$ cat config.mk
export PLATFORM = asap7
export DESIGN_NAME = pixel_frame_reader_flat
export DESIGN_NICKNAME = d
export VERILOG_FILES = /design/src/rtl/frame_pkg.sv /design/src/rtl/pixel_frame_reader_if.sv /design/src/rtl/pixel_frame_reader.sv /design/src/flat_wrapper.sv
export SDC_FILE = /design/constraint.sdc
export NUM_CORES = 1
export LEC_CHECK = 0
export ABC_AREA = 1
export BUFFER_PORTS_ARGS = -buffer_cell BUFx4_ASAP7_75t_R
export CAP_MARGIN = 15
export CORE_ASPECT_RATIO = 0.75
export CORE_UTILIZATION = 40
export CORNER = BC
export CTS_BUF_LIST = BUFx2_ASAP7_75t_R BUFx4_ASAP7_75t_R BUFx8_ASAP7_75t_R
export DETAILED_ROUTE_END_ITERATION = 16
export PLACE_DENSITY_LB_ADDON = 0.1
export REMOVE_ABC_BUFFERS = 1
export SETUP_SLACK_MARGIN = 50.0
export SYNTH_ARGS = -nofsm -noshare
export SYNTH_HDL_FRONTEND = slang
export SYNTH_SLANG_ARGS = --single-unit
export TNS_END_PERCENT = 100
$ cat constraint.sdc
# times in ps, capacitances in fF
create_clock -name clk -period 450 [get_ports clk]
set_input_delay 67.5 -clock clk [delete_from_list [all_inputs] [get_ports clk]]
set_output_delay 67.5 -clock clk [all_outputs]
set_load 1 [all_outputs]
$ cat src/rtl/frame_pkg.sv
// Frame buffer constants and reader state encoding shared by the
// canny pixel packer (writer) and pixel_frame_reader.
package frame_pkg;

  localparam int         FRAME_BYTES = 5100;
  localparam logic [7:0] FRAME_HDR0  = 8'hAA;
  localparam logic [7:0] FRAME_HDR1  = 8'h55;

  typedef enum logic [2:0] {
    ST_IDLE,
    ST_HDR0,
    ST_HDR1,
    ST_RD_REQ,
    ST_RD_WAIT,
    ST_SEND,
    ST_CSUM,
    ST_DONE
  } reader_state_t;

  // A 1-entry buffer still needs a 1-bit address.
  function automatic int addr_width(input int depth);
    return (depth > 1) ? $clog2(depth) : 1;
  endfunction

endpackage

$ cat src/rtl/pixel_frame_reader_if.sv
// Frame buffer read port plus the byte stream towards the UART transmitter.
// tx stream: a byte moves on a clk edge where tx_valid & tx_ready; once raised,
// tx_valid stays high and tx_data stays stable until that transfer happens.
interface pixel_frame_reader_if #(
  parameter int ADDR_W = 13
);
  logic              rEn;
  logic [ADDR_W-1:0] rAddr;
  logic [7:0]        rData;
  logic [7:0]        tx_data;
  logic              tx_valid;
  logic              tx_ready;

  modport master (
    output rEn, rAddr, tx_data, tx_valid,
    input  rData, tx_ready
  );

  modport slave (
    input  rEn, rAddr, tx_data, tx_valid,
    output rData, tx_ready
  );
endinterface

$ cat src/rtl/pixel_frame_reader.sv
// Streams the packed edge frame buffer to the UART as one packet:
// HDR0, HDR1, DEPTH data bytes in address order, XOR checksum of the data bytes.
module pixel_frame_reader
  import frame_pkg::*;
#(
  parameter int         DEPTH  = FRAME_BYTES,
  parameter int         ADDR_W = addr_width(DEPTH),
  parameter logic [7:0] HDR0   = FRAME_HDR0,
  parameter logic [7:0] HDR1   = FRAME_HDR1
) (
  input  logic          clk,
  input  logic          reset,
  input  logic          start,
  pixel_frame_reader_if.master bus,
  output logic          busy,
  output logic          done,
  output reader_state_t state
);

  localparam logic [ADDR_W-1:0] LAST_ADDR = ADDR_W'(DEPTH - 1);

  reader_state_t     state_q;
  reader_state_t     state_d;
  logic [ADDR_W-1:0] raddr_q;
  logic [7:0]        tx_data_q;
  logic [7:0]        csum_q;
  logic              tx_valid;
  logic              xfer;
  logic              last;

  // tx_valid is a pure state decode, so xfer never loops back into tx_valid.
  assign xfer = tx_valid & bus.tx_ready;
  assign last = (raddr_q == LAST_ADDR);

  always_ff @(posedge clk) begin
    if (reset) state_q <= ST_IDLE;
    else       state_q <= state_d;
  end

  always_comb begin
    state_d = state_q;
    case (state_q)
      ST_IDLE:    if (start) state_d = ST_HDR0;
      ST_HDR0:    if (xfer)  state_d = ST_HDR1;
      ST_HDR1:    if (xfer)  state_d = ST_RD_REQ;
      ST_RD_REQ:             state_d = ST_RD_WAIT;
      ST_RD_WAIT:            state_d = ST_SEND;
      ST_SEND:    if (xfer)  state_d = last ? ST_CSUM : ST_RD_REQ;
      ST_CSUM:    if (xfer)  state_d = ST_DONE;
      ST_DONE:               state_d = ST_IDLE;
      default:               state_d = ST_IDLE;
    endcase
  end

  always_comb begin
    tx_valid = 1'b0;
    bus.rEn  = 1'b0;
    busy     = (state_q != ST_IDLE);
    done     = (state_q == ST_DONE);
    case (state_q)
      ST_HDR0, ST_HDR1, ST_SEND, ST_CSUM: tx_valid = 1'b1;
      ST_RD_REQ:                          bus.rEn  = 1'b1;
      default: ;
    endcase
  end

  // Address counter, outgoing byte and running checksum.
  always_ff @(posedge clk) begin
    if (reset) begin
      raddr_q   <= '0;
      tx_data_q <= '0;
      csum_q    <= '0;
    end else begin
      case (state_q)
        ST_IDLE: begin
          if (start) begin
            raddr_q   <= '0;
            csum_q    <= '0;
            tx_data_q <= HDR0;
          end
        end
        ST_HDR0: if (xfer) tx_data_q <= HDR1;
        ST_RD_WAIT: begin
          tx_data_q <= bus.rData;
          csum_q    <= csum_q ^ bus.rData;
        end
        ST_SEND: begin
          if (xfer) begin
            if (last) tx_data_q <= csum_q;
            else      raddr_q   <= raddr_q + 1'b1;
          end
        end
        ST_DONE: raddr_q <= '0;
        default: ;
      endcase
    end
  end

  assign bus.rAddr    = raddr_q;
  assign bus.tx_data  = tx_data_q;
  assign bus.tx_valid = tx_valid;
  assign state        = state_q;

endmodule

$ cat src/flat_wrapper.sv
// flat-port wrapper written by rule: the top's interface ports become plain ports
module pixel_frame_reader_flat import frame_pkg::*;
#(
  parameter int         DEPTH  = FRAME_BYTES,
  parameter int         ADDR_W = addr_width(DEPTH),
  parameter logic [7:0] HDR0   = FRAME_HDR0,
  parameter logic [7:0] HDR1   = FRAME_HDR1
)
  (clk, reset, start, busy, done, state, bus_rEn, bus_rAddr, bus_tx_data, bus_tx_valid, bus_rData, bus_tx_ready);
  pixel_frame_reader_if #(.ADDR_W(ADDR_W)) bus_i ();
  input  logic clk;
  input  logic reset;
  input  logic start;
  output logic busy;
  output logic done;
  output reader_state_t state;
  output wire logic [$bits(bus_i.rEn)-1:0] bus_rEn;
  output wire logic [$bits(bus_i.rAddr)-1:0] bus_rAddr;
  output wire logic [$bits(bus_i.tx_data)-1:0] bus_tx_data;
  output wire logic [$bits(bus_i.tx_valid)-1:0] bus_tx_valid;
  input wire logic [$bits(bus_i.rData)-1:0] bus_rData;
  input wire logic [$bits(bus_i.tx_ready)-1:0] bus_tx_ready;
  assign bus_rEn = bus_i.rEn;
  assign bus_rAddr = bus_i.rAddr;
  assign bus_tx_data = bus_i.tx_data;
  assign bus_tx_valid = bus_i.tx_valid;
  assign bus_i.rData = bus_rData;
  assign bus_i.tx_ready = bus_tx_ready;
  pixel_frame_reader #(.DEPTH(DEPTH), .ADDR_W(ADDR_W), .HDR0(HDR0), .HDR1(HDR1)) u_core (.clk(clk), .reset(reset), .start(start), .bus(bus_i), .busy(busy), .done(done), .state(state));
endmodule
==> flow_summary.toml, run 1 <==
[timing]
slew-limit-headroom_pct = 58.4
setup_viol = 0
final_hold_viol_count = 0
slew_violations = 0
whs_ps = 42.5
tightest_slew_ps = 133
fmax_mhz = 4260
finalCritPeriodShare_pct = 52.2
finalSetupTns_ps = 0
rsz0062_at_grt = "no"
skew_ps = 3.78
period_minus_slack_ps = 235

[setup_path]
critPathBufInv = 3
required_ps = 383
crit_top_cell = "INVx1"
crit_arrival_ps = 167
rrSetupSlack_ps = 231
worst_setup_path_end_kind = "output pin"
crit_path_top_delay_cell = "DFFHQNx1"
r2r_end = "u_core.bus.rAddr[1]$_SDFFE_PP0P_"
crit_chain = "NOR2x1, INVx1, NAND2x1, INVx1, BUFx4"
worst-path-max-fanout = 6
startpoint_type = "flop"
worst_r2r_path_depth = 6
worst-path-stages = 5
worst-setup-path-type = "flop to output pin"
slowest_delay_ps = 61
crit_start = "u_core.state[0]$_SDFFE_PP0P_"
cp_top_family = "flip-flops"
crit_end = "bus_tx_valid"
r2r_start = "u_core.state[2]$_SDFFE_PP0P_"

[floorplanning]
die_x_um = 12.3
rows = 28
core_um2 = 77.6
die-area_um2 = 120
start_util_pct = 41.2
die_h_um = 9.75
ios = 40

[synth]
synthArstFlopShare_pct = 0
ys_ff_latch = 32
synth_top_area_share_pct = 29.2
synth-main-ff-cell = "DFFHQNx1"
yosysTopAreaCell = "DFFHQNx1"
syn_inst = 269
yosys_warnings = 1
ys_seq_area_share_pct = 29.2
synth_cell_types = 25
syn_area_um2 = 32.0
synth_area_leaders = "DFFHQNx1 29%, AOI21x1 11%, NAND2x1 9.0%, NOR2x1 7.7%, OAI21x1 6.2%"
syn_area_per_cell_um2 = 0.119
yosysMostFrequentCell = "INVx1"
synthTopCellsByCount = "43 x INVx1, 33 x NAND2x1, 32 x DFFHQNx1"

[global_route]
grt_max_degree = 17
grt_first_pass_wirelength_um = 943
grt_util_all_layers_pct = 6.12
overflow = 0
grt_pass1_vias = 2014

[clocking]
path_clk_slew_ps = 25
hold_buffers = 0
cts-buffers-inserted = 5
clk_latency_ps = 38
ctsLongestPathBuffers = 2
postCtsSetupBuffers = 0
h-tree-depth = 2
cts.repair.resized = 0
clock_sinks = 32
clockRootBuffer = "BUFx2"
cts_tree = "done"

[detailed_routing]
post-route-drc-count = 0
via_per_inst = 6.03
num_vias = 2184
wl_m3_um = 231
wire_per_inst_um = 1.61
m4_length_um = 44
detail-route-antenna-nets = 0
top_layer = "M5"
drt-total-wl_um = 583
dr.pass1.iters = 3
drt_iter0_drc = 31
m2_length_um = 286

[place]
io_buffers = 39
place_hpwl_um = 457
gp_congestion = 0.531

[pwr]
power.density_mw_per_mm2 = 13000
leakage_nw = 22.2
peakVddDrop_mv = 3.19

[cells_and_area]
drive_gt1_share_pct = 32.0
multi_input_area_um2 = 19.1
syn2layout_area_growth_pct = 15.6
fin_nets = 317
seqCellArea_um2 = 9.33
n_fill_cell = 445
antenna_cells = 0

[run_status]
outcome = "completed"

[run]
maxCapViolations = 0

[min_path]
holdCritPathClass = "flop to flop"
## kinds of logic after synthesis
group	synth area share [%]
and+or+nand+nor	28.5
AOI/OAI and AO/OA	27.2
buffers and inverters	11.1
DFF	29.2
xor gates and xnor gates	4.01
## sequential cells by signal, summed over array words and instances (netlist names)
name                cells
u_core.bus.rAddr       13
u_core.bus.tx_data      8
u_core.csum_q           8
u_core.state            3
## cell type report
type                    instances  area share [%]
clock buffers                   6            1.18
clock inverters                 2           0.355
inverters                      50            6.35
multi-input cells             177            51.7
flip-flops and latches         32            25.2
well taps                      56            4.42
repair buffers                 39            10.8
## metrics by stage
stage               utilization (%)  instance area (um^2)  total power [mW]  instances  worst slack (ps)
finish                         47.7                  37.0             0.482        362               215
global route                   47.7                  37.0             0.500        362               208
CTS                            47.7                  37.0             0.486        362               213
detailed placement             46.9                  36.4             0.430        354               226
global placement               46.9                  36.4             0.430        354               226
floorplan                         -                  30.8             0.367        259               251
## cell usage in the layout (no fill, tap or decap)
cell type,count
BUFx4,39
AND2x2,10
OA211x2,1
NOR2x2,4
XOR2x2,8
AND2x4,3
INVx4,2
NAND2x1,33
INVx1,43
AO21x1,10
NOR3x1,2
BUFx2,6
OAI21x1,17
OR4x1,3
AOI21x1,29
DFFHQNx1,32
AOI221x1,4
INVx2,6
NAND2x2,3
NAND3x1,3
OA21x2,15
INVx3,1
NOR2x1,28
AND3x1,4
## where the power goes
group	internal [mW]	total (mW)	leakage (nW)	switching (mW)
Combinational	0.114	0.261	16.7	0.147
Sequential	0.146	0.162	5.22	0.0163
Clock	0.0197	0.0590	0.342	0.0392
## layer usage
layer / global-route usage, % / vias up
M6: 0 / 0
M7: 0 / -
M3: 9.27 / 92
M4: 2.72 / 31
M5: 1.91 / 0
M1: - / 918
M2: 16.4 / 1143
## worst min-delay path by stage
stage / to / slack [ps] / cells after the start / startpoint
floorplan: u_core.csum_q[1]$_SDFFE_PP0P_ / 41 / 1 / u_core.csum_q[1]$_SDFFE_PP0P_
global placement: u_core.csum_q[4]$_SDFFE_PP0P_ / 42 / 1 / u_core.csum_q[4]$_SDFFE_PP0P_
detailed placement: u_core.csum_q[4]$_SDFFE_PP0P_ / 42 / 1 / u_core.csum_q[4]$_SDFFE_PP0P_
CTS: u_core.csum_q[4]$_SDFFE_PP0P_ / 42 / 1 / u_core.csum_q[4]$_SDFFE_PP0P_
global route: u_core.csum_q[4]$_SDFFE_PP0P_ / 44 / 1 / u_core.csum_q[4]$_SDFFE_PP0P_
finish: u_core.csum_q[4]$_SDFFE_PP0P_ / 43 / 1 / u_core.csum_q[4]$_SDFFE_PP0P_
## worst register-to-register path: cells and delay by family (launching register included)
family	cells	stage delay, ps
and+or+nand+nor	3	59
buffers and inverters	1	17
AOI/OAI and AO/OA	2	69
DFF	1	64
Power figures use the tool's default switching activity.
==> inputs of run 2 (changes only) <==
Clock period 450 ps to 190 ps, I/O delays scaled along.
==> flow_summary.toml, run 2 (synthesized netlist as in run 1, its figures left out) <==
[cells_and_area]
final_cell_mix = "71 x BUFx3, 37 x BUFx6f, 30 x INVx1"
antenna_cells = 0
fin_nets = 414
multi_input_area_um2 = 20.8
seqCellArea_um2 = 9.39
n_fill_cell = 418
drive_gt1_share_pct = 57.6
post-route-util_pct = 63.9
mostFrequentLayoutCell = "BUFx3"
syn2layout_area_growth_pct = 54.9
largest_reg_flops = 13

[clocking]
h-tree-depth = 2
cts-buffers-inserted = 5
hold_buffers = 0
clk_latency_ps = 39
cts_tree = "done"
clockRootBuffer = "BUFx2"
ctsLongestPathBuffers = 2
path_clk_slew_ps = 27
clock_sinks = 32

[global_route]
grt_util_all_layers_pct = 7.86
grt_max_degree = 15
overflow = 0
grt_pass1_vias = 2581
grt_first_pass_wirelength_um = 1220

[timing]
tightest_slew_ps = 37.0
final_hold_viol_count = 0
slew-limit-headroom_pct = 88.4
period_minus_slack_ps = 185
finalSetupTns_ps = 0
finalCritPeriodShare_pct = 97.6
whs_ps = 8.14
slew_violations = 0
worst_slack_ps = 4.55
setup_viol = 0
rsz0062_at_grt = "yes"
skew_ps = 3.59
fmax_mhz = 5390

[floorplanning]
rows = 28
die_h_um = 9.75
core_um2 = 77.6
ios = 40
die-area_um2 = 120
start_util_pct = 41.2
die_x_um = 12.3

[setup_path]
worst-setup-path-type = "flop to output pin"
worst-path-max-fanout = 3
r2r_start = "u_core.state[0]$_SDFFE_PP0P_"
crit_start = "u_core.state[1]$_SDFFE_PP0P_"
required_ps = 162
worst_r2r_path_depth = 9
crit_end = "state[1]"
rrSetupSlack_ps = 5
worst_setup_path_end_kind = "output pin"
crit_arrival_ps = 157
r2r_end = "u_core.bus.tx_data[5]$_SDFFE_PP0P_"
startpoint_type = "flop"

[detailed_routing]
wire_per_inst_um = 1.63
post-route-drc-count = 0
drt-total-wl_um = 747
m4_length_um = 65
detail-route-antenna-nets = 0
drt_iter0_drc = 39
via_per_inst = 5.86
num_vias = 2689
wl_m3_um = 342
dr.pass1.iters = 4
m2_length_um = 320

[pwr]
leakage_nw = 38.5
power.density_mw_per_mm2 = 32600
peakVddDrop_mv = 10.5

[place]
io_buffers = 39
place_ws_ps = -9.30
gp_congestion = 0.555
place_hpwl_um = 501

[run]
maxCapViolations = 0

[run_status]
outcome = "completed"

[min_path]
holdCritPathClass = "primary input to flop"
==> run 2: changes by cell type in the layout (fill, tap and decap cells not counted), sizes merged <==
cell  delta
BUF     +95
INV      +1
AND2     +1
==> run 2: per-layer routing <==
layer | track usage [%] | vias to the layer above | share of wire (%)
M4 | 2.69 | 29 | 8.7
M1 | - | 1112 | -
M5 | 1.88 | 0 | 2.5
M2 | 18.9 | 1443 | 43
M7 | 0 | - | 0
M6 | 0 | 0 | 0
M3 | 14.8 | 105 | 46
==> run 2: layout make-up <==
cell class / count / area share (%)
sequential: 32 / 19.0
multi-input combinational: 178 / 41.9
clock inverter: 3 / 0.441
inverter: 50 / 5.41
timing repair buffer: 135 / 29.3
tap: 56 / 3.30
clock buffer: 5 / 0.736
==> run 2: repair_timing <==
action	in CTS	in global routing
cloned	2	0
setup buffers	53	12
pin swaps	34	20
gates resized for setup	91	18
endpoints found under the hold margin	0	0
setup endpoints to repair	52	60
==> run 2: critical path: stages, from the launching register on <==
cell	delay, ps
DFFHQNx1	43
BUFx3	18
INVx1	9
BUFx3	16
BUFx6f	13
BUFx4	18
==> run 2: how the worst min path moves through the flow <==
stage,start,to,cells after the start
floorplan,reset,u_core.bus.rAddr[10]$_SDFFE_PP0P_,1
global placement,u_core.csum_q[7]$_SDFFE_PP0P_,u_core.csum_q[7]$_SDFFE_PP0P_,1
detailed placement,u_core.csum_q[7]$_SDFFE_PP0P_,u_core.csum_q[7]$_SDFFE_PP0P_,1
CTS,bus_rData[4],u_core.bus.tx_data[4]$_SDFFE_PP0P_,3
global route,bus_rData[4],u_core.bus.tx_data[4]$_SDFFE_PP0P_,3
finish,reset,u_core.bus.rAddr[1]$_SDFFE_PP0P_,2
==> run 2: where the power goes <==
part | leakage, nW | internal, mW | total (mW) | switching (mW)
Sequential | 5.40 | 0.346 | 0.371 | 0.0248
Clock | 0.364 | 0.0438 | 0.146 | 0.102
Combinational | 32.7 | 0.592 | 1.10 | 0.506
==> run 2: through the flow <==
stage	cells	total power [mW]	cell area, um^2
floorplan	259	0.870	30.8
global placement	384	1.08	39.2
detailed placement	384	1.08	39.2
CTS	447	1.53	47.9
global route	459	1.67	49.5
finish	459	1.61	49.5
==> inputs of run 3 (changes only) <==
Settings changed: PLACE_DENSITY set to 0.73, PLACE_DENSITY_LB_ADDON 0.1 to unset.
==> flow_summary.toml, run 3 (synthesized netlist as in run 1, its figures left out) <==
[timing]
skew_ps = 3.63
finalCritPeriodShare_pct = 101
final_hold_viol_count = 0
rsz0062_at_grt = "yes"
setup_viol = 2
slew_violations = 0
slew-limit-headroom_pct = 86.8
whs_ps = 7.34
tightest_slew_ps = 42.2
period_minus_slack_ps = 191
finalSetupTns_ps = -1.35
fmax_mhz = 5230
worst_slack_ps = -1.18

[setup_path]
crit_top_cell = "BUFx6f"
critPathBufInv = 3
crit_arrival_ps = 163
startpoint_type = "flop"
slowest_delay_ps = 54
worst-path-max-fanout = 4
cp_top_family = "flip-flops"
crit_path_top_delay_cell = "DFFHQNx2"
crit_chain = "BUFx3, NOR2x2, BUFx6f, AND2x4, BUFx6f"
worst_setup_path_end_kind = "output pin"
worst-setup-path-type = "flop to output pin"
required_ps = 162

[place]
place_hpwl_um = 490
io_buffers = 39
placedCellCount = 381
gp_congestion = 0.558

[cells_and_area]
n_fill_cell = 376
post-route-util_pct = 61.5
fin_cells = 441
drive_gt1_share_pct = 55.3
largest_reg_flops = 13
syn2layout_area_growth_pct = 49.1
seqCellArea_um2 = 9.37
mostFrequentLayoutCell = "BUFx3"
fin_nets = 396
antenna_cells = 0
multi_input_area_um2 = 20.6
final_cell_mix = "60 x BUFx3, 33 x BUFx6f, 29 x AOI21x1, 29 x DFFHQNx1, 27 x INVx1"

[run_status]
violations = "setup timing"
outcome = "finished with violations"

[detailed_routing]
post-route-drc-count = 0
drt-total-wl_um = 749
drt_iter0_drc = 14
num_vias = 2672
via_per_inst = 6.06
detail-route-antenna-nets = 0
wire_per_inst_um = 1.70
dr.pass1.iters = 3

[clocking]
path_clk_slew_ps = 27
cts_tree = "done"
ctsLongestPathBuffers = 2
clockRootBuffer = "BUFx2"
clock_sinks = 32
clk_latency_ps = 39
h-tree-depth = 2
cts-buffers-inserted = 5

[floorplanning]
ios = 40
core_um2 = 77.6
die_x_um = 12.3
rows = 28
die-area_um2 = 120
start_util_pct = 41.2
die_h_um = 9.75

[global_route]
grtUsagem2_pct = 18.2
grt_use_m3_pct = 14.3
grt_pass1_vias = 2537
gr-usage-m4_pct = 1.92
grt_util_all_layers_pct = 7.61
grt_first_pass_wirelength_um = 1180
grt_max_degree = 14
top_usage_layer = "M2"
overflow = 0

[run]
maxCapViolations = 0

[pwr]
power.density_mw_per_mm2 = 31700
leakage_nw = 36.9
power.total_mw = 1.51
peakVddDrop_mv = 9.25

[min_path]
holdCritPathClass = "primary input to flop"
## run 3: worst register-to-register path, stage by stage, from the launching register on
cell and delay (ps):
DFFHQNx2 54, BUFx3 20, NOR2x2 9, BUFx3 14, AND2x4 18, INVx4 8
OAI21x1 15, BUFx6f 20, OAI21x1 11, AOI21x1 9
## run 3: timing repair
| action | 4_1_cts | 5_1_grt |
|---|---|---|
| hold buffers | 0 | 0 |
| setup endpoints to repair | 52 | 58 |
| endpoints found under the hold margin | 0 | 0 |
| resized for setup | 76 | 29 |
| cloned | 2 | 0 |
| pin swaps | 30 | 19 |
| setup buffers | 35 | 15 |
## run 3: per-layer routing
metal  up-vias  wire length (um)  share of wire (%)
M4          32                56                7.5
M3         137               363                 48
M6           0                 0                  0
M7           -                 0                  0
M1        1076                 -                  -
M5           0                30                4.0
M2        1427               299                 40
## run 3: final cells by class
| type | instances | share of cell area, % |
|---|---|---|
| inverters | 50 | 5.72 |
| well taps | 56 | 3.42 |
| repair buffers | 117 | 26.7 |
| clock buffers | 5 | 0.764 |
| clock inverters | 3 | 0.459 |
| flip-flops and latches | 32 | 19.7 |
| multi-input cells | 178 | 43.3 |
## run 3: power breakdown
part	switching, mW	internal (mW)	total (mW)
clock	0.101	0.0437	0.145
sequential	0.0246	0.346	0.371
combinational	0.485	0.512	0.998
total	0.611	0.902	1.51
## run 3: path summary, 6_finish.rpt
check	from	to	slack (ps)	depth (start not counted)
max	u_core.state[0]$_SDFFE_PP0P_	done	-1	5
min	bus_rData[4]	u_core.bus.tx_data[4]$_SDFFE_PP0P_	7	3
max reg2reg	u_core.state[0]$_SDFFE_PP0P_	u_core.bus.rAddr[12]$_SDFFE_PP0P_	-0.2	9
min reg2reg	u_core.csum_q[1]$_SDFFE_PP0P_	u_core.csum_q[1]$_SDFFE_PP0P_	43	1
## run 3: per-stage QoR
stage | worst slack, ps | cell area (um^2)
after floorplan | -9.18 | 30.8
after global placement | -5.27 | 38.9
after detailed placement | -9.42 | 38.9
after CTS | 1.95 | 45.4
after global routing | -4.98 | 47.7
final | -1.18 | 47.7
